## src/rtl/buffer_fifo_if.sv

```systemverilog
// buffer_fifo_if: receive/transmit valid-ready handshake bundle.
// master drives words in and takes words out; slave is the FIFO.
interface buffer_fifo_if #(
    parameter int WIDTH = 5
);
    logic [WIDTH-1:0] receive;
    logic             receive_valid;
    logic             receive_ready;
    logic [WIDTH-1:0] transmit;
    logic             transmit_valid;
    logic             transmit_ready;

    modport master (
        output receive,
        output receive_valid,
        output transmit_ready,
        input  receive_ready,
        input  transmit,
        input  transmit_valid
    );

    modport slave (
        input  receive,
        input  receive_valid,
        input  transmit_ready,
        output receive_ready,
        output transmit,
        output transmit_valid
    );
endinterface

```

## src/rtl/buffer_fifo.sv

```systemverilog
// buffer_fifo: DEPTH x WIDTH in-order queue with occupancy,
// synchronous flush and sticky overflow; no receive->transmit path.
module buffer_fifo #(
    parameter int WIDTH = 5,
    parameter int DEPTH = 4,
    parameter int CW    = $clog2(DEPTH + 1)
) (
    input  logic          clk,
    input  logic          rst_n,
    buffer_fifo_if.slave  bus,
    input  logic          flush,
    output logic [CW-1:0] count,
    output logic          full,
    output logic          empty,
    output logic          overflow
);
    localparam int PW = $clog2(DEPTH);

    logic [WIDTH-1:0] mem [DEPTH];
    logic [PW-1:0]    rd_ptr;
    logic [PW-1:0]    wr_ptr;
    logic             push;
    logic             pop;

    // Wrap by explicit compare so non-power-of-two depths work.
    function automatic logic [PW-1:0] next_ptr(
        input logic [PW-1:0] p
    );
        return (p == PW'(DEPTH - 1)) ? '0 : p + 1'b1;
    endfunction

    assign full  = (count == CW'(DEPTH));
    assign empty = (count == '0);

    assign bus.receive_ready  = !full;
    assign bus.transmit_valid = !empty;
    assign bus.transmit       = mem[rd_ptr];

    assign push = bus.receive_valid & !full;
    assign pop  = !empty & bus.transmit_ready;

    // Storage: cleared on reset, written on an accepted push.
    always_ff @(posedge clk or negedge rst_n) begin
        if (!rst_n) begin
            for (int i = 0; i < DEPTH; i++) begin
                mem[i] <= '0;
            end
        end else if (push && !flush) begin
            mem[wr_ptr] <= bus.receive;
        end
    end

    // Pointers, occupancy and overflow; flush overrides handshakes.
    always_ff @(posedge clk or negedge rst_n) begin
        if (!rst_n) begin
            rd_ptr   <= '0;
            wr_ptr   <= '0;
            count    <= '0;
            overflow <= 1'b0;
        end else if (flush) begin
            rd_ptr   <= '0;
            wr_ptr   <= '0;
            count    <= '0;
            overflow <= 1'b0;
        end else begin
            if (push) begin
                wr_ptr <= next_ptr(wr_ptr);
            end
            if (pop) begin
                rd_ptr <= next_ptr(rd_ptr);
            end
            case ({push, pop})
                2'b10:   count <= count + 1'b1;
                2'b01:   count <= count - 1'b1;
                default: count <= count;
            endcase
            if (bus.receive_valid && full) begin
                overflow <= 1'b1;
            end
        end
    end
endmodule
```

## src/flat_wrapper.sv

```systemverilog
// flat-port wrapper written by rule: the top's interface ports become plain ports
module buffer_fifo_flat 
#(
    parameter int WIDTH = 5,
    parameter int DEPTH = 4,
    parameter int CW    = $clog2(DEPTH + 1)
)
  (clk, rst_n, flush, count, full, empty, overflow, bus_receive, bus_receive_valid, bus_transmit_ready, bus_receive_ready, bus_transmit, bus_transmit_valid);
  buffer_fifo_if #(.WIDTH(WIDTH)) bus_i ();
  input  logic clk;
  input  logic rst_n;
  input  logic flush;
  output logic [CW-1:0] count;
  output logic full;
  output logic empty;
  output logic overflow;
  input wire logic [$bits(bus_i.receive)-1:0] bus_receive;
  input wire logic [$bits(bus_i.receive_valid)-1:0] bus_receive_valid;
  input wire logic [$bits(bus_i.transmit_ready)-1:0] bus_transmit_ready;
  output wire logic [$bits(bus_i.receive_ready)-1:0] bus_receive_ready;
  output wire logic [$bits(bus_i.transmit)-1:0] bus_transmit;
  output wire logic [$bits(bus_i.transmit_valid)-1:0] bus_transmit_valid;
  assign bus_i.receive = bus_receive;
  assign bus_i.receive_valid = bus_receive_valid;
  assign bus_i.transmit_ready = bus_transmit_ready;
  assign bus_receive_ready = bus_i.receive_ready;
  assign bus_transmit = bus_i.transmit;
  assign bus_transmit_valid = bus_i.transmit_valid;
  buffer_fifo #(.WIDTH(WIDTH), .DEPTH(DEPTH), .CW(CW)) u_core (.clk(clk), .rst_n(rst_n), .bus(bus_i), .flush(flush), .count(count), .full(full), .empty(empty), .overflow(overflow));
endmodule
```

## config.mk

```make
export PLATFORM = ihp-sg13g2
export DESIGN_NAME = buffer_fifo_flat
export DESIGN_NICKNAME = d
export VERILOG_FILES = /design/src/rtl/buffer_fifo_if.sv /design/src/rtl/buffer_fifo.sv /design/src/flat_wrapper.sv
export SDC_FILE = /design/constraint.sdc
export NUM_CORES = 1
export LEC_CHECK = 0
export ABC_AREA = 1
export BUFFER_PORTS_ARGS = -buffer_cell sg13g2_buf_2
export CAP_MARGIN = 20
export CORE_UTILIZATION = 35
export CTS_BUF_LIST = sg13g2_buf_16
export DETAILED_ROUTE_END_ITERATION = 6
export PLACE_DENSITY_LB_ADDON = 0.08
export SLEW_MARGIN = 5
export SYNTH_ARGS = -nofsm -noshare
export SYNTH_HDL_FRONTEND = slang
export SYNTH_SLANG_ARGS = --single-unit
```

## constraint.sdc

```tcl
create_clock -name clk -period 1.65 [get_ports clk]
set_clock_uncertainty 0.05 [all_clocks]
set_input_delay 0.165 -clock clk [delete_from_list [all_inputs] [get_ports clk]]
set_output_delay 0.165 -clock clk [all_outputs]
set_load 0.005 [all_outputs]
```

## ihp-sg13g2_excerpts/config.mk

```make
# From ihp-sg13g2/config.mk (excerpt)
# The design's config.mk overrides what is set with ?=.
export DONT_USE_CELLS += \
sg13g2_lgcp_1 \
sg13g2_sighold \
sg13g2_slgcp_1 \
sg13g2_dfrbp_2
export IO_PLACER_V ?= Metal2
export IO_PLACER_H ?= Metal3
export CORE_MARGIN ?= 17.5
export PLACE_DENSITY ?= 0.65
export MIN_ROUTING_LAYER    ?= Metal2
export MAX_ROUTING_LAYER    ?= Metal5
```

## ihp-sg13g2_excerpts/tech.lef

```lef
# From ihp-sg13g2/lef/sg13g2_tech.lef (excerpt)
LAYER Metal1
  TYPE ROUTING ;
  DIRECTION HORIZONTAL ;
  PITCH 0.42 ;
  WIDTH 0.16 ;
END Metal1
LAYER Metal2
  TYPE ROUTING ;
  DIRECTION VERTICAL ;
  PITCH 0.48 ;
  WIDTH 0.20 ;
END Metal2
LAYER Metal3
  TYPE ROUTING ;
  DIRECTION HORIZONTAL ;
  PITCH 0.42 ;
  WIDTH 0.20 ;
END Metal3
LAYER Metal4
  TYPE ROUTING ;
  DIRECTION VERTICAL ;
  PITCH 0.48 ;
  WIDTH 0.20 ;
END Metal4
LAYER Metal5
  TYPE ROUTING ;
  DIRECTION HORIZONTAL ;
  PITCH 0.42 ;
  WIDTH 0.20 ;
END Metal5
# From ihp-sg13g2/lef/sg13g2_stdcell.lef (excerpt)
SITE CoreSite
  CLASS CORE ;
  SIZE 0.48 BY 3.78 ;
END CoreSite
```

## ihp-sg13g2_excerpts/setRC.tcl

```tcl
# From ihp-sg13g2/setRC.tcl (excerpt)
# kohm/um and pF/um, for estimates until the routed wires are extracted.
set_layer_rc -layer Metal2 -resistance 2.53519E-03 -capacitance 1.69121E-04
set_layer_rc -layer Metal3 -resistance 1.54329E-03 -capacitance 1.82832E-04
set_layer_rc -layer Metal4 -resistance 6.31424E-04 -capacitance 1.66454E-04
set_layer_rc -layer Metal5 -resistance 6.84051E-04 -capacitance 8.57431E-05
set_wire_rc -signal -resistance 2.07259E-03 -capacitance 1.73072E-04
set_wire_rc -clock -resistance 2.48603E-03 -capacitance 1.44812E-04
```

## ihp-sg13g2_excerpts/cells.lib

```liberty
/* Parts of the Liberty data used for synthesis and timing (excerpt, values as in the source). It
   holds, for a selection of cell families, the type with the most total area after synthesis of run
   1. It also covers part of the worst setup path after synthesis of run 1. Some of that path's arcs
   have their delay table, with only the index points near the path's slews and loads. Other cells,
   attributes and tables are omitted. */
/* ihp-sg13g2/lib/sg13g2_stdcell_typ_1p20V_25C.lib */
library (sg13g2_stdcell_typ_1p20V_25C) {
  delay_model : table_lookup;
  capacitive_load_unit (1,pf);
  leakage_power_unit : "1pW";
  time_unit : "1ns";
  voltage_unit : "1V";
  input_threshold_pct_fall : 50;
  input_threshold_pct_rise : 50;
  nom_temperature : 25;
  nom_voltage : 1.2;
  output_threshold_pct_fall : 50;
  output_threshold_pct_rise : 50;
  slew_lower_threshold_pct_fall : 20;
  slew_lower_threshold_pct_rise : 20;
  slew_upper_threshold_pct_fall : 80;
  slew_upper_threshold_pct_rise : 80;
  operating_conditions (sg13g2_stdcell_typ_1p20V_25C) {
    process : 1;
    temperature : 25;
    voltage : 1.2;
  }
  lu_table_template (TIMING_DELAY_7x7ds1) {
    variable_1 : input_net_transition;
    variable_2 : total_output_net_capacitance;
  }
  cell (sg13g2_a21oi_1) {
    area : 9.072;
    cell_leakage_power : 114.477;
    pin (Y) {
      direction : "output";
      function : "!((A1*A2)+B1)";
      max_capacitance : 0.3;
    }
    pin (A1) {
      direction : "input";
      capacitance : 0.00301392;
      rise_capacitance : 0.00298592;
      fall_capacitance : 0.00304192;
    }
    pin (A2) {
      direction : "input";
      capacitance : 0.00304949;
      rise_capacitance : 0.00309582;
      fall_capacitance : 0.00300316;
    }
    pin (B1) {
      direction : "input";
      capacitance : 0.00287829;
      rise_capacitance : 0.0029488;
      fall_capacitance : 0.00280779;
    }
  }
  cell (sg13g2_buf_4) {
    area : 14.5152;
    pin (X) {
      direction : "output";
      function : "A";
      max_capacitance : 1.2;
      timing () {
        related_pin : "A";
        timing_sense : positive_unate;
        timing_type : combinational;
        cell_fall (TIMING_DELAY_7x7ds1) {
          index_1 ("0.0186, 0.0966");
          index_2 ("0.001, 0.0936, 0.156");
          values ( \
            "0.0624446, 0.126646, 0.162059", \
            "0.0998451, 0.165055, 0.200625" \
          );
        }
      }
    }
    pin (A) {
      direction : "input";
      capacitance : 0.00370215;
      rise_capacitance : 0.0038592;
      fall_capacitance : 0.00354511;
    }
  }
  cell (sg13g2_dfrbpq_1) {
    area : 48.9888;
    cell_leakage_power : 510.516;
    pin (Q) {
      direction : "output";
      function : "IQ";
      max_capacitance : 0.3;
      timing () {
        related_pin : "CLK";
        timing_sense : non_unate;
        timing_type : rising_edge;
        cell_rise (TIMING_DELAY_7x7ds1) {
          index_1 ("0.0186, 0.0966, 0.174");
          index_2 ("0.001, 0.0234");
          values ( \
            "0.156312, 0.221556", \
            "0.193883, 0.259702", \
            "0.219552, 0.28525" \
          );
        }
      }
    }
    pin (CLK) {
      direction : "input";
      capacitance : 0.00276968;
      rise_capacitance : 0.00296935;
      fall_capacitance : 0.00253673;
    }
    pin (D) {
      direction : "input";
      capacitance : 0.00141962;
      rise_capacitance : 0.00140953;
      fall_capacitance : 0.00142972;
    }
    pin (RESET_B) {
      direction : "input";
      capacitance : 0.00508666;
      rise_capacitance : 0.00509659;
      fall_capacitance : 0.00507838;
    }
    ff (IQ,IQN) {
      clear : "RESET_B'";
      clocked_on : "CLK";
      next_state : "D";
    }
  }
  cell (sg13g2_nand2_1) {
    area : 7.2576;
    cell_leakage_power : 81.2456;
    pin (Y) {
      direction : "output";
      function : "!(A*B)";
      max_capacitance : 0.3;
    }
    pin (A) {
      direction : "input";
      capacitance : 0.00288593;
      rise_capacitance : 0.00292764;
      fall_capacitance : 0.00284422;
    }
    pin (B) {
      direction : "input";
      capacitance : 0.00297812;
      rise_capacitance : 0.00309603;
      fall_capacitance : 0.0028602;
    }
  }
  cell (sg13g2_nand2_2) {
    area : 10.8864;
    pin (Y) {
      direction : "output";
      function : "!(A*B)";
      max_capacitance : 0.6;
      timing () {
        related_pin : "A";
        timing_sense : negative_unate;
        timing_type : combinational;
        cell_rise (TIMING_DELAY_7x7ds1) {
          index_1 ("0.0186, 0.0966");
          index_2 ("0.001, 0.0468, 0.078");
          values ( \
            "0.0204448, 0.0866931, 0.130066", \
            "0.0389719, 0.129352, 0.17423" \
          );
        }
      }
    }
    pin (A) {
      direction : "input";
      capacitance : 0.00559162;
      rise_capacitance : 0.00568422;
      fall_capacitance : 0.00549903;
    }
    pin (B) {
      direction : "input";
      capacitance : 0.00571313;
      rise_capacitance : 0.00595231;
      fall_capacitance : 0.00547395;
    }
  }
  cell (sg13g2_nand3_1) {
    area : 9.072;
    pin (Y) {
      direction : "output";
      function : "!(A*B*C)";
      max_capacitance : 0.3;
      timing () {
        related_pin : "A";
        timing_sense : negative_unate;
        timing_type : combinational;
        cell_fall (TIMING_DELAY_7x7ds1) {
          index_1 ("0.0186, 0.0966");
          index_2 ("0.001, 0.0234");
          values ( \
            "0.0439296, 0.180243", \
            "0.0694206, 0.217081" \
          );
        }
      }
    }
    pin (A) {
      direction : "input";
      capacitance : 0.00287977;
      rise_capacitance : 0.00291574;
      fall_capacitance : 0.0028438;
    }
    pin (B) {
      direction : "input";
      capacitance : 0.00300949;
      rise_capacitance : 0.00311491;
      fall_capacitance : 0.00290407;
    }
    pin (C) {
      direction : "input";
      capacitance : 0.00297917;
      rise_capacitance : 0.00310025;
      fall_capacitance : 0.00285809;
    }
  }
  cell (sg13g2_nor2_2) {
    area : 10.8864;
    pin (Y) {
      direction : "output";
      function : "!(A+B)";
      max_capacitance : 0.3;
      timing () {
        related_pin : "A";
        timing_sense : negative_unate;
        timing_type : combinational;
        cell_fall (TIMING_DELAY_7x7ds1) {
          index_1 ("0.0186, 0.0966");
          index_2 ("0.001, 0.0234");
          values ( \
            "0.0236448, 0.0508169", \
            "0.0488899, 0.091966" \
          );
        }
      }
    }
    pin (A) {
      direction : "input";
      capacitance : 0.00580332;
      rise_capacitance : 0.0057576;
      fall_capacitance : 0.00584904;
    }
    pin (B) {
      direction : "input";
      capacitance : 0.00560432;
      rise_capacitance : 0.00575112;
      fall_capacitance : 0.00545751;
    }
  }
  cell (sg13g2_o21ai_1) {
    area : 9.072;
    cell_leakage_power : 126.64;
    pin (Y) {
      direction : "output";
      function : "!((A1+A2)*B1)";
      max_capacitance : 0.3;
      timing () {
        related_pin : "A2";
        timing_sense : negative_unate;
        timing_type : combinational;
        cell_rise (TIMING_DELAY_7x7ds1) {
          index_1 ("0.0186, 0.0966");
          index_2 ("0.001, 0.0234");
          values ( \
            "0.0584838, 0.216364", \
            "0.0878974, 0.251992" \
          );
        }
      }
    }
    pin (A1) {
      direction : "input";
      capacitance : 0.00337155;
      rise_capacitance : 0.00346418;
      fall_capacitance : 0.00327892;
    }
    pin (A2) {
      direction : "input";
      capacitance : 0.0033406;
      rise_capacitance : 0.00352754;
      fall_capacitance : 0.00315366;
    }
    pin (B1) {
      direction : "input";
      capacitance : 0.00320963;
      rise_capacitance : 0.00329962;
      fall_capacitance : 0.00311964;
    }
  }
}
```

; Word level (Yosys, flattened, before mapping)
; Index checks and enable logic that the tools add are counted.
[totals]
regBits = 28
in_bits = 10
wordCells = 51
[op_classes]
addsub = 4
magnitude_cmp = 3
n_eq_ne = 5
n_mux = 16
bitwise_logic = 4
reduce_logical = 11
[ops]
columns = operator, count
row1 = 20-bit bitwise mux, 1
row2 = 5-bit 2-to-1 mux, 3
row3 = 2-bit 2-to-1 mux, 6
row4 = 5-bit binary-select mux with 2-bit select, 1
row5 = 5-bit demux with 2-bit select, 1
row6 = 2-bit equality test (second input constant), 3
row7 = 3-bit greater-or-equal comparator (second input constant), 2
row8 = 2-bit inverter with 3-bit output, 2
row9 = 3-bit case mux with 2 select lines, 1
row10 = 2-bit nonzero test, 3
row11 = 2-bit by 1-bit adder with 2-bit output (second input constant), 2
row12 = 3-bit by 1-bit adder with 3-bit output (second input constant), 1
row13 = 3-bit equality test (second input constant), 1
row14 = 1-bit logical AND, 3
row15 = 1-bit zero test, 3
row16 = 3-bit zero test, 1
row17 = 3-bit by 1-bit less-than comparator with 1-bit output (second input constant), 1
row18 = 3-bit 2-to-1 mux, 1
row19 = 3-bit nonzero test, 1
row20 = 3-bit by 1-bit subtractor with 3-bit output (second input constant), 1
row21 = 1-bit AND, 2
row22 = 2-bit by 1-bit equality test with 1-bit output (second input constant), 1
row23 = 1-bit 2-to-1 mux, 2

; Longest topological paths before layout
; Gate-level depths: netlist of run 1.
[depth]
ltp_word = 6
depth_mapped = 8
depth_no_buf = 8

; Worst setup path after synthesis of run 1
; OpenSTA, ideal clock, no wires.
[synth_timing]
path_type = register -> register
from = register u_core.count[0]
to = register u_core.mem[10] (netlist bit)
arrival_time_ns = 0.745
t_required_ns = 1.473
setup_slack_ns = 0.728
stages_incl_launch_ff = 8
n_path_buf = 1
synth_period_minus_slack_ns = 0.922
cell_sequence = dfrbpq_1 > nor2_2 > nand2_2 > nand2_2 > nor2_2 > nand3_1 > buf_4 > o21ai_1
[synth_between]
elab_chain_cells = 4
[synth_lines]
columns = element, line_no
row1 = start: declaration, buffer_fifo.sv:12  ; output logic [CW-1:0] count,
row2 = start signal: assignment, buffer_fifo.sv:73  ; 2'b10: count <= count + 1'b1;
row3 = start signal: assignment, buffer_fifo.sv:74  ; 2'b01: count <= count - 1'b1;
row4 = start signal: assignment, buffer_fifo.sv:75  ; default: count <= count;
row5 = 3-bit equality test, buffer_fifo.sv:32  ; assign full = (count == CW'(DEPTH));
row6 = 1-bit zero test, n/a
row7 = named net bus_receive_ready, flat_wrapper.sv:20  ; output wire logic [$bits(bus_i.receive_ready)-1:0] bus_receive_ready;
row8 = 1-bit AND, buffer_fifo.sv:39  ; assign push = bus.receive_valid & !full;
row9 = 1-bit logical AND, buffer_fifo.sv:48  ; end else if (push && !flush) begin
row10 = end signal: indexed assignment, buffer_fifo.sv:49  ; mem[wr_ptr] <= bus.receive;
row11 = end: declaration, buffer_fifo.sv:19  ; logic [WIDTH-1:0] mem [DEPTH];
; The timed path passes the listed nets, and every way through them passes these cells.
; A chain may end at the register's enable or synchronous reset.

; Worst setup path after layout of run 1
[layout_timing]
from = register u_core.count[0]
to = register u_core.mem[6] (netlist bit)
[layout_between]
elab_chain_cells = 4
[layout_lines]
columns = element, line_no
row1 = 3-bit equality test, buffer_fifo.sv:32
row2 = 1-bit zero test, buffer_fifo.sv:39
row3 = 1-bit AND, buffer_fifo.sv:39
row4 = 1-bit logical AND, buffer_fifo.sv:48
; Every way passes these cells.

; Use of the excerpt's cells after synthesis of run 1
[synth_cells_by_type]
columns = cell_type, count, total_area_um2
row1 = dfrbpq_1, 28, 1371.7
row2 = nand2_1, 39, 283.0
row3 = o21ai_1, 23, 208.7
row4 = a21oi_1, 15, 136.1
row5 = nand3_1, 8, 72.6
row6 = buf_4, 4, 58.1
row7 = nand2_2, 4, 43.5
row8 = nor2_2, 2, 21.8
row9 = types not in the excerpt (10), 35, 262.9
row10 = total, 158, 2458.3

; Worst setup path after synthesis of run 1, arc by arc
; OpenSTA, ideal clock, no wires.
[synth_launch]
path_type = register -> register
launch_clock_arrival_ns = 0.0000
[synth_path_arcs]
columns = cell_type, pins, edge_in_out, in_slew_ns, fanout, output_load_pF, arc_delay_ns
row1 = dfrbpq_1, CLK to Q, rise to rise, 0.0000, 5, 0.0196, 0.2015
row2 = nor2_2, A to Y, rise to fall, 0.0886, 4, 0.0171, 0.0761
row3 = nand2_2, A to Y, fall to rise, 0.0509, 3, 0.0136, 0.0491
row4 = nand2_2, A to Y, rise to fall, 0.0507, 2, 0.0083, 0.0538
row5 = nor2_2, B to Y, fall to rise, 0.0426, 5, 0.0145, 0.0810
row6 = nand3_1, A to Y, rise to fall, 0.0802, 2, 0.0064, 0.0990
row7 = buf_4, A to X, fall to fall, 0.0857, 10, 0.0300, 0.1150
row8 = o21ai_1, A2 to Y, fall to rise, 0.0394, 1, 0.0014, 0.0692
[synth_path_end]
arrival_time_ns = 0.7447
t_required_ns = 1.4731
setup_slack_ns = 0.7284

==> results of run 1 <==
[worst max-delay path by stage]
stage	from	to	cells after the start
3_5_place_dp	u_core.count[0]$_DFFE_PN0P_	u_core.mem[6]$_DFFE_PN0P_	7
2_1_floorplan	u_core.count[0]$_DFFE_PN0P_	u_core.mem[10]$_DFFE_PN0P_	7
5_1_grt	u_core.count[0]$_DFFE_PN0P_	u_core.mem[19]$_DFFE_PN0P_	7
3_3_place_gp	u_core.count[0]$_DFFE_PN0P_	u_core.mem[5]$_DFFE_PN0P_	7
4_1_cts	u_core.count[0]$_DFFE_PN0P_	u_core.mem[19]$_DFFE_PN0P_	7
6_report	u_core.count[0]$_DFFE_PN0P_	u_core.mem[6]$_DFFE_PN0P_	7
[final cells by class]
class	count	area [µm²]	share of cell area [%]
Timing Repair Buffer	32	272	9.43
Sequential cell	28	1370	47.5
Inverter	18	99.8	3.46
Multi-Input combinational cell	106	914	31.7
Clock buffer	5	227	7.86
[metal layers]
metal / up-vias / global-route usage [%] / part of all wire (%)
Metal1: 611 / - / -
Metal2: 477 / 10.7 / 54
Metal3: 6 / 8.16 / 46
Metal4: 0 / 0 / 0.66
Metal5: - / 0 / 0
[through the flow]
| stage | cell area (µm²) | hold slack (ps) |
|---|---|---|
| floorplan | 2460 | 171 |
| global placement | 2660 | 228 |
| detailed placement | 2660 | 231 |
| CTS | 2880 | 160 |
| global route | 2880 | 173 |
| finish | 2880 | 163 |
[power by group through the flow]
stage | clock network (mW) | logic (mW) | registers [mW]
2_1_floorplan | 0 | 0.233 | 1.22
3_3_place_gp | 0 | 0.374 | 1.24
3_5_place_dp | 0 | 0.382 | 1.24
4_1_cts | 0.630 | 0.383 | 1.24
5_1_grt | 0.651 | 0.432 | 1.25
6_report | 0.622 | 0.374 | 1.23
[layout by cell type, fill, tap and decap left out]
cell      netlist  routed
nand4_1         1       1
o21ai_1        23      23
nor2_1          4       4
nor3_1          2       2
a22oi_1         5       5
dfrbpq_1       28      28
nor2b_1         1       1
buf_1           2      10
nand2_1        39      39
inv_1          17      17
nand2b_1        1       1
buf_16          0       5
nor2_2          2       2
mux2_1          1       1
inv_2           1       1
nand3_1         8       8
a21oi_1        15      15
buf_2           0      22
nand2_2         4       4
[state kept, by name, indices dropped and copies added, names as in the netlist]
signal	flops
u_core.mem	20
u_core.wr_ptr	2
u_core.count	3
u_core.overflow	1
u_core.rd_ptr	2
[critical path, stage by stage, from the launching register on]
cell and delay [ps]:
dfrbpq_1 220, nor2_2 80, nand2_2 50, nand2_2 60, nor2_2 100, nand3_1 260
buf_1 200, o21ai_1 100
[cell families (layout without fill, tap and decap cells)]
family / after synthesis / after routing
flip-flops: 28 / 28
buffers and inverters: 24 / 55
multiplexers: 1 / 1
AO/OA/AOI/OAI: 43 / 43
AND/OR/NAND/NOR: 62 / 62
==> results.json, run 1 <==
{
  "yosys.area.top_type_share_pct": 55.8,
  "ios": 23,
  "root_buffer": "buf_16",
  "ys.flop_type": "dfrbpq_1",
  "min_from": "flush",
  "postLayoutCoreUtil_pct": 43.5,
  "fin_tns_setup_ps": 0,
  "holdPathStages": 2,
  "instances_no_fill": 189,
  "antenna_cells": 0,
  "wl_metal4_um": 29,
  "routedWlPerCell_um": 23.4,
  "min_period_ps": 1240,
  "hold_viol": 0,
  "finalCritPeriodShare_pct": 75.0,
  "hold_buffers": 0,
  "setup_ws_ps": 413,
  "combPwrFrac_pct": 16.8,
  "cp_max_fo": 6,
  "grt_max_degree": 9,
  "max_cap_violations": 0,
  "via_count": 1094,
  "die_y_um": 119,
  "min_to": "u_core.overflow$_DFFE_PN0P_",
  "cts_tree": "built",
  "clkSinkCount": 28,
  "yosysWarnings": 1,
  "synth_mux_area_share_pct": 0.738,
  "clockBufferDepth": 2,
  "regToRegSetupSlack_ps": 410,
  "netlist_area_um2": 2460,
  "io_buffers": 22,
  "synth.area.top_cells": "dfrbpq_1 (56%), nand2_1 (12%), o21ai_1 (8.5%)",
  "fanout_violations": 0,
  "required_ps": 1610,
  "power.total_mw": 2.23,
  "postSynthCellCount": 158,
  "drtIter0Drc": 25,
  "status": "finished clean",
  "max_freq_ghz": 0.808,
  "fin_nets": 201,
  "start_util_pct": 37.1,
  "syn_to_final_growth_pct": 17.3,
  "synth_cell_types": 18,
  "fill_cells": 439,
  "synth-simple-area-share_pct": 20.2,
  "place_inst": 184,
  "switchingPower_uw": 463,
  "power.internal_mw": 1.77,
  "cts.clk_slew.worst_paths_ps": 20,
  "antenna_left": 0,
  "synth_fp_nets": 168,
  "insertion_delay_ps": 130,
  "route.final.wire_length_um": 4430,
  "die-area_um2": 14100,
  "power.density_nw_per_um2": 773,
  "synth.largest_area_cell": "dfrbpq_1",
  "antenna_found_initial": 0,
  "synth_commonest_cells": "nand2_1 (39), dfrbpq_1 (28), o21ai_1 (23)",
  "slew_violations": 0,
  "setup_viol": 0,
  "rsz0062_at_grt": "no",
  "track_usage_pct": 4.64,
  "synth_comb_area_leader": "simple AND/OR/NAND/NOR gates",
  "dp_slack_ps": 411,
  "synth_seq_cells": 28,
  "r2r_cells": 7,
  "max_slew.worst_pin.slew_ps": 266,
  "metal3RoutedLength_um": 2020,
  "leakagePower_nw": 244,
  "clkPwrFrac_pct": 27.9,
  "cp-start-kind": "flip-flop",
  "first_pass_iters": 4,
  "yosysMostFrequentCell": "nand2_1",
  "cp.arrival_ps": 1190,
  "critical_path_class": "reg -> reg",
  "cts-resized-gates": 0,
  "p_seq_share_pct": 55.3,
  "htreeDepth": 2,
  "cts_buffers": 5,
  "rr_startpoint": "u_core.count[0]$_DFFE_PN0P_",
  "placementRows": 21,
  "p_sw_share_pct": 20.8,
  "nWellTaps": 0,
  "synth_compound_area_share_pct": 16.2,
  "die_w_um": 119,
  "drive_gt1_share_pct": 18.0,
  "fp.coreArea_um2": 6630,
  "gp_congestion": 0.466,
  "hpwlAfterDp_um": 3450,
  "r2r-end": "u_core.mem[6]$_DFFE_PN0P_",
  "drc": 0,
  "postCtsSetupRepairBufs": 0,
  "synth.avg_cell_area_um2": 15.6,
  "synth_seq_area_share_pct": 55.8,
  "hold_path_class": "in -> reg",
  "vias_per_cell": 5.79,
  "slew_headroom_pct": 89.4,
  "peakVddDrop_uv": 6940,
  "grt.overflow.total": 0,
  "synth_xor_area_share_pct": 0,
  "end_kind": "flip-flop",
  "grt_pass1_vias": 1191,
  "grt_pass1_wl_um": 7090,
  "wl_metal2_um": 2380
}
Note: power is estimated with default switching activity, not from simulation.
==> run 2: changes to the inputs <==
- clock period: 1.65 -> 1.1 ns (I/O delays scaled with it)
==> run 2 against run 1 <==
Compared with the run above:
- die area unchanged
- critical path type unchanged
- count of clock-buffer cells in the layout unchanged
- critical path depth unchanged
- via count increased by 6.8%
- critical endpoint is now u_core.mem[16]$_DFFE_PN0P_
- worst setup slack got worse by 370 ps
- non-clock buffer count increased by 16
- largest cell class unchanged
- maximum frequency increased by 18%
- routed wire length increased by 2.8%
- global-route usage decreased by 0.095 points
- register-to-register slack got worse by 370 ps
==> results.json, run 2 (synthesis gave the netlist of run 1 again) <==
{
  "status": "finished clean",
  "cts_buffers": 5,
  "gp_congestion": 0.462,
  "insertion_delay_ps": 130,
  "setup_viol": 0,
  "die-area_um2": 14100,
  "io_buffers": 22,
  "regArea_um2": 1370,
  "grt_pass1_vias": 1208,
  "grt.overflow.total": 0,
  "slew_headroom_pct": 90.2,
  "hold_path_class": "in -> reg",
  "regMostFlops": "u_core.mem",
  "via_count": 1168,
  "htreeDepth": 2,
  "clkSinkCount": 28,
  "fin_nets": 217,
  "place_inst": 190,
  "routedWlPerCell_um": 22.2,
  "leakagePower_nw": 237,
  "die_y_um": 119,
  "end_kind": "flip-flop",
  "fanout_violations": 0,
  "cp-start-kind": "flip-flop",
  "rsz0062_at_grt": "yes",
  "drive_gt1_share_pct": 21.0,
  "root_buffer": "buf_16",
  "antenna_cells": 0,
  "max_slew.worst_pin.slew_ps": 247,
  "syn_to_final_growth_pct": 23.0,
  "cts_tree": "built",
  "layout_common_cells": "nand2_1 (38), buf_2 (27), dfrbpq_1 (27)",
  "cp_max_fo": 6,
  "fp.coreArea_um2": 6630,
  "largest_reg_flops": 20,
  "instances_no_fill": 205,
  "reg_top3": "u_core.mem x20, u_core.count x3",
  "grt_max_degree": 9,
  "holdWs_ps": 108,
  "ios": 23,
  "first_pass_iters": 4,
  "max_freq_ghz": 0.950,
  "power.density_nw_per_um2": 1130,
  "start_util_pct": 37.1,
  "antenna_left": 0,
  "slew_violations": 0,
  "die_w_um": 119,
  "finalCritPeriodShare_pct": 95.7,
  "fill_cells": 428,
  "peakVddDrop_uv": 14300,
  "route.final.wire_length_um": 4550,
  "cts.clk_slew.worst_paths_ps": 20,
  "multi_input_area_um2": 918,
  "placementRows": 21,
  "max_cap_violations": 0,
  "cp.arrival_ps": 1000,
  "track_usage_pct": 4.55,
  "hold_viol": 0,
  "drc": 0,
  "grt_pass1_wl_um": 7110,
  "hold_buffers": 0,
  "layout_commonest_cell": "nand2_1",
  "hpwlAfterDp_um": 3480,
  "critical_path_class": "reg -> reg",
  "clockBufferDepth": 2,
  "min_period_ps": 1050,
  "required_ps": 1050,
  "antenna_found_initial": 0,
  "nWellTaps": 0,
  "vias_per_cell": 5.70,
  "drtIter0Drc": 76
}
[run 2: cell types whose count changed in the layout (fill, tap and decap cells not counted), sizes merged]
| cell | change |
|---|---|
| buf | +16 |
[run 2: worst paths after layout]
check | depth (start not counted) | to | slack (ps) | from
setup / recovery | 7 | u_core.mem[16]$_DFFE_PN0P_ | 50 | u_core.count[1]$_DFFE_PN0P_
hold / removal | 2 | u_core.overflow$_DFFE_PN0P_ | 110 | flush
setup reg to reg | 7 | u_core.mem[16]$_DFFE_PN0P_ | 50 | u_core.count[1]$_DFFE_PN0P_
hold reg to reg | 2 | u_core.overflow$_DFFE_PN0P_ | 230 | u_core.overflow$_DFFE_PN0P_
max in group asynchronous | 2 | u_core.mem[19]$_DFFE_PN0P_ | 530 | rst_n
min in group asynchronous | 1 | u_core.mem[13]$_DFFE_PN0P_ | 150 | rst_n
[run 2: timing repair]
item | 4_1_cts | 5_1_grt
gates resized for setup | 0 | 7
endpoints found under the setup margin | 0 | 22
setup buffers | 0 | 11
[run 2: layer usage]
layer   GRT usage (%)  share of wire [%]  routed length, µm
Metal5              0                  0                  0
Metal4              0                1.0                 46
Metal3           7.63                 45               2040
Metal2           10.9                 54               2460
[run 2: layout make-up]
class | count | area share, %
multi-input combinational | 106 | 30.4
sequential | 28 | 45.4
clock buffer | 5 | 7.50
timing repair buffer | 48 | 13.4
inverter | 18 | 3.36
[run 2: metrics by stage]
stage | setup TNS [ps] | area (µm²) | util, % | setup slack, ps | power, mW
2_1_floorplan | 0 | 2460 | - | 178 | 2.18
3_3_place_gp | 0 | 2710 | 40.8 | 49.5 | 2.44
3_5_place_dp | 0 | 2710 | 40.8 | 18.2 | 2.45
4_1_cts | 0 | 2930 | 44.3 | 8.51 | 3.39
5_1_grt | -168 | 3020 | 45.6 | -50.9 | 3.57
6_report | 0 | 3020 | 45.6 | 47.8 | 3.42
[run 2: critical path, cell delays in order (launching register included)]
cell and delay, ps:
dfrbpq_2 200, nor2_2 60, nand2_2 40, nand2_2 60, nor2_2 100, nand3_1 150, buf_2 150, o21ai_1 110
[run 2: where the power goes]
part | total [mW] | internal (mW) | switching (mW)
registers | 1.85 | 1.75 | 0.101
logic | 0.634 | 0.285 | 0.349
clock network | 0.937 | 0.662 | 0.275
total | 3.42 | 2.69 | 0.725
==> run 3: changes to the inputs <==
- ABC_AREA: 1 -> unset
==> run 3 against run 2 <==
Compared with the run above:
- synthesized area grew 1.3%
- total power decreased by 12%
- sequential share of layout area is 1.4 points higher
- maximum frequency up 4.8%
- count of clock-buffer cells in the layout is the same
- largest power group unchanged
- synthesized cell count is 30% lower
- largest cell class unchanged
- combinational power down 49%
- via count down 23%
- cell count shrank 31%
==> results.json, run 3 <==
{
  "yosysWarnings": 1,
  "ios": 23,
  "die-area_um2": 14200,
  "status": "finished clean",
  "synth.largest_area_cell": "dfrbpq_1",
  "synth_cell_types": 27,
  "dp_slack_ps": 72.4,
  "wl_metal2_um": 2110,
  "leakagePower_nw": 252,
  "design_area_um2": 2930,
  "routedWlPerCell_um": 29.1,
  "cp.arrival_ps": 970,
  "min_period_ps": 1000,
  "io_buffers": 22,
  "finalCritPeriodShare_pct": 91.3,
  "synth.avg_cell_area_um2": 22.6,
  "grt_pass1_wl_um": 6570,
  "setup_viol": 0,
  "drc": 0,
  "route.final.wire_length_um": 4130,
  "antenna_left": 0,
  "grt.overflow.total": 0,
  "grt_max_degree": 9,
  "cp_max_fo": 6,
  "slew_headroom_pct": 90.6,
  "drive_gt1_share_pct": 25.4,
  "synth-simple-area-share_pct": 12.7,
  "syn_to_final_growth_pct": 17.6,
  "gp_congestion": 0.467,
  "antenna_found_initial": 0,
  "wl_metal4_um": 11,
  "clockBufferDepth": 2,
  "hpwlAfterDp_um": 3220,
  "synth.area.top_cells": "dfrbpq_1 (55%), mux2_1 (15%), mux4_1 (7.6%)",
  "synth_fp_nets": 120,
  "grt_pass1_vias": 1029,
  "reg_top3": "u_core.mem x20, u_core.count x3",
  "insertion_delay_ps": 130,
  "netlist_area_um2": 2490,
  "rsz0062_at_grt": "no",
  "clkSinkCount": 28,
  "die_y_um": 119,
  "setup_ws_ps": 95.7,
  "slew_violations": 0,
  "first_pass_iters": 4,
  "cts_tree": "built",
  "fin_tns_setup_ps": 0,
  "fin_nets": 154,
  "layout_commonest_cell": "dfrbpq_1",
  "vias_per_cell": 6.35,
  "drtIter0Drc": 49,
  "critical_path_class": "reg -> reg",
  "start_util_pct": 37.4,
  "antenna_cells": 0,
  "ys.flop_type": "dfrbpq_1",
  "hold_buffers": 0,
  "cts_buffers": 5,
  "post_dp_cell_area_um2": 2700,
  "synth_compound_area_share_pct": 2.55,
  "fanout_violations": 0,
  "synth_mux_area_share_pct": 22.2,
  "yosysMostFrequentCell": "dfrbpq_1",
  "max_slew.worst_pin.slew_ps": 235,
  "power.density_nw_per_um2": 1030,
  "synth_seq_cells": 28,
  "hold_viol": 0,
  "cts-resized-gates": 0,
  "cp-start-kind": "flip-flop",
  "postSynthCellCount": 110,
  "cts.clk_slew.worst_paths_ps": 20,
  "end_kind": "flip-flop",
  "largest_reg_flops": 20,
  "htreeDepth": 2,
  "layout_common_cells": "dfrbpq_1 (28), buf_2 (25), mux2_1 (20)",
  "fp.coreArea_um2": 6670,
  "yosys.area.top_type_share_pct": 55.1,
  "synth_commonest_cells": "dfrbpq_1 (28), mux2_1 (20)",
  "regToRegSetupSlack_ps": 100,
  "postCtsSetupRepairBufs": 0,
  "nWellTaps": 0,
  "max_cap_violations": 0,
  "peakVddDrop_uv": 3840,
  "track_usage_pct": 4.25,
  "required_ps": 1070,
  "via_count": 901,
  "root_buffer": "buf_16",
  "die_w_um": 119,
  "synth_comb_area_leader": "multiplexers",
  "synth_seq_area_share_pct": 55.1,
  "max_freq_ghz": 0.996,
  "metal3RoutedLength_um": 2010,
  "regMostFlops": "u_core.mem",
  "placementRows": 21,
  "hold_path_class": "in -> reg",
  "power.total_mw": 3.00,
  "synth_xor_area_share_pct": 1.75
}
[run 3: cell count changes in the layout (fill, tap and decap cells not counted), sizes merged, moves of 6 or more]
cell / before / now
a21oi: 15 / 5
buf: 53 / 40
inv: 18 / 6
mux2: 1 / 20
nand2: 43 / 4
nand3: 8 / 2
o21ai: 23 / 2
[run 3: kinds of logic (layout without fill, tap and decap cells)]
kind of cell,after synthesis,after routing
and+or+nand+nor,33,33
DFF,28,28
muxes,25,25
buffers and inverters,14,46
AOI/OAI and AO/OA,7,7
xor gates and xnor gates,3,3
[run 3: path summary, 6_finish.rpt]
check                           depth (start not counted)                           to                   startpoint
worst min register to register                          2  u_core.overflow$_DFFE_PN0P_  u_core.overflow$_DFFE_PN0P_
worst max register to register                          6   u_core.mem[14]$_DFFE_PN0P_  u_core.count[0]$_DFFE_PN0P_
max in group asynchronous                               2  u_core.count[0]$_DFFE_PN0P_                        rst_n
worst min-delay path                                    2   u_core.mem[12]$_DFFE_PN0P_               bus_receive[2]
min in group asynchronous                               1    u_core.mem[5]$_DFFE_PN0P_                        rst_n
worst max-delay path                                    6   u_core.mem[14]$_DFFE_PN0P_  u_core.count[0]$_DFFE_PN0P_
[run 3: cell type report]
| type | count | area (µm²) |
|---|---|---|
| repair buffers | 35 | 316 |
| flip-flops and latches | 28 | 1370 |
| clock buffers | 5 | 227 |
| fillers | 396 | 3740 |
| multi-input cells | 68 | 976 |
| inverters | 6 | 38.1 |
[run 3: metal layers]
layer,GRT usage [%],up-vias,share of wire (%)
Metal1,-,480,-
Metal2,9.95,415,51
Metal3,7.34,6,49
Metal4,0,0,0.27
Metal5,0,-,0
[run 3: critical path, stage by stage, from the launching register on]
cell and delay [ps]:
dfrbpq_1 190, nor2_2 70, and2_2 130, inv_4 40, nand4_1 40, buf_1 170, mux2_1 200
[run 3: report_power, final]
group	total [mW]	switching [mW]	internal [mW]
clock	0.940	0.278	0.662
sequential	1.74	0.0745	1.66
combinational	0.325	0.110	0.215
[run 3: per-stage QoR]
| step | hold WS (ps) | util, % | std cells |
|---|---|---|---|
| after detailed placement | 238 | 40.5 | 137 |
| after global routing | 146 | 43.9 | 142 |
| after CTS | 137 | 43.9 | 142 |
| final | 143 | 43.9 | 142 |
| after floorplan | 157 | - | 110 |
| after global placement | 239 | 40.5 | 137 |
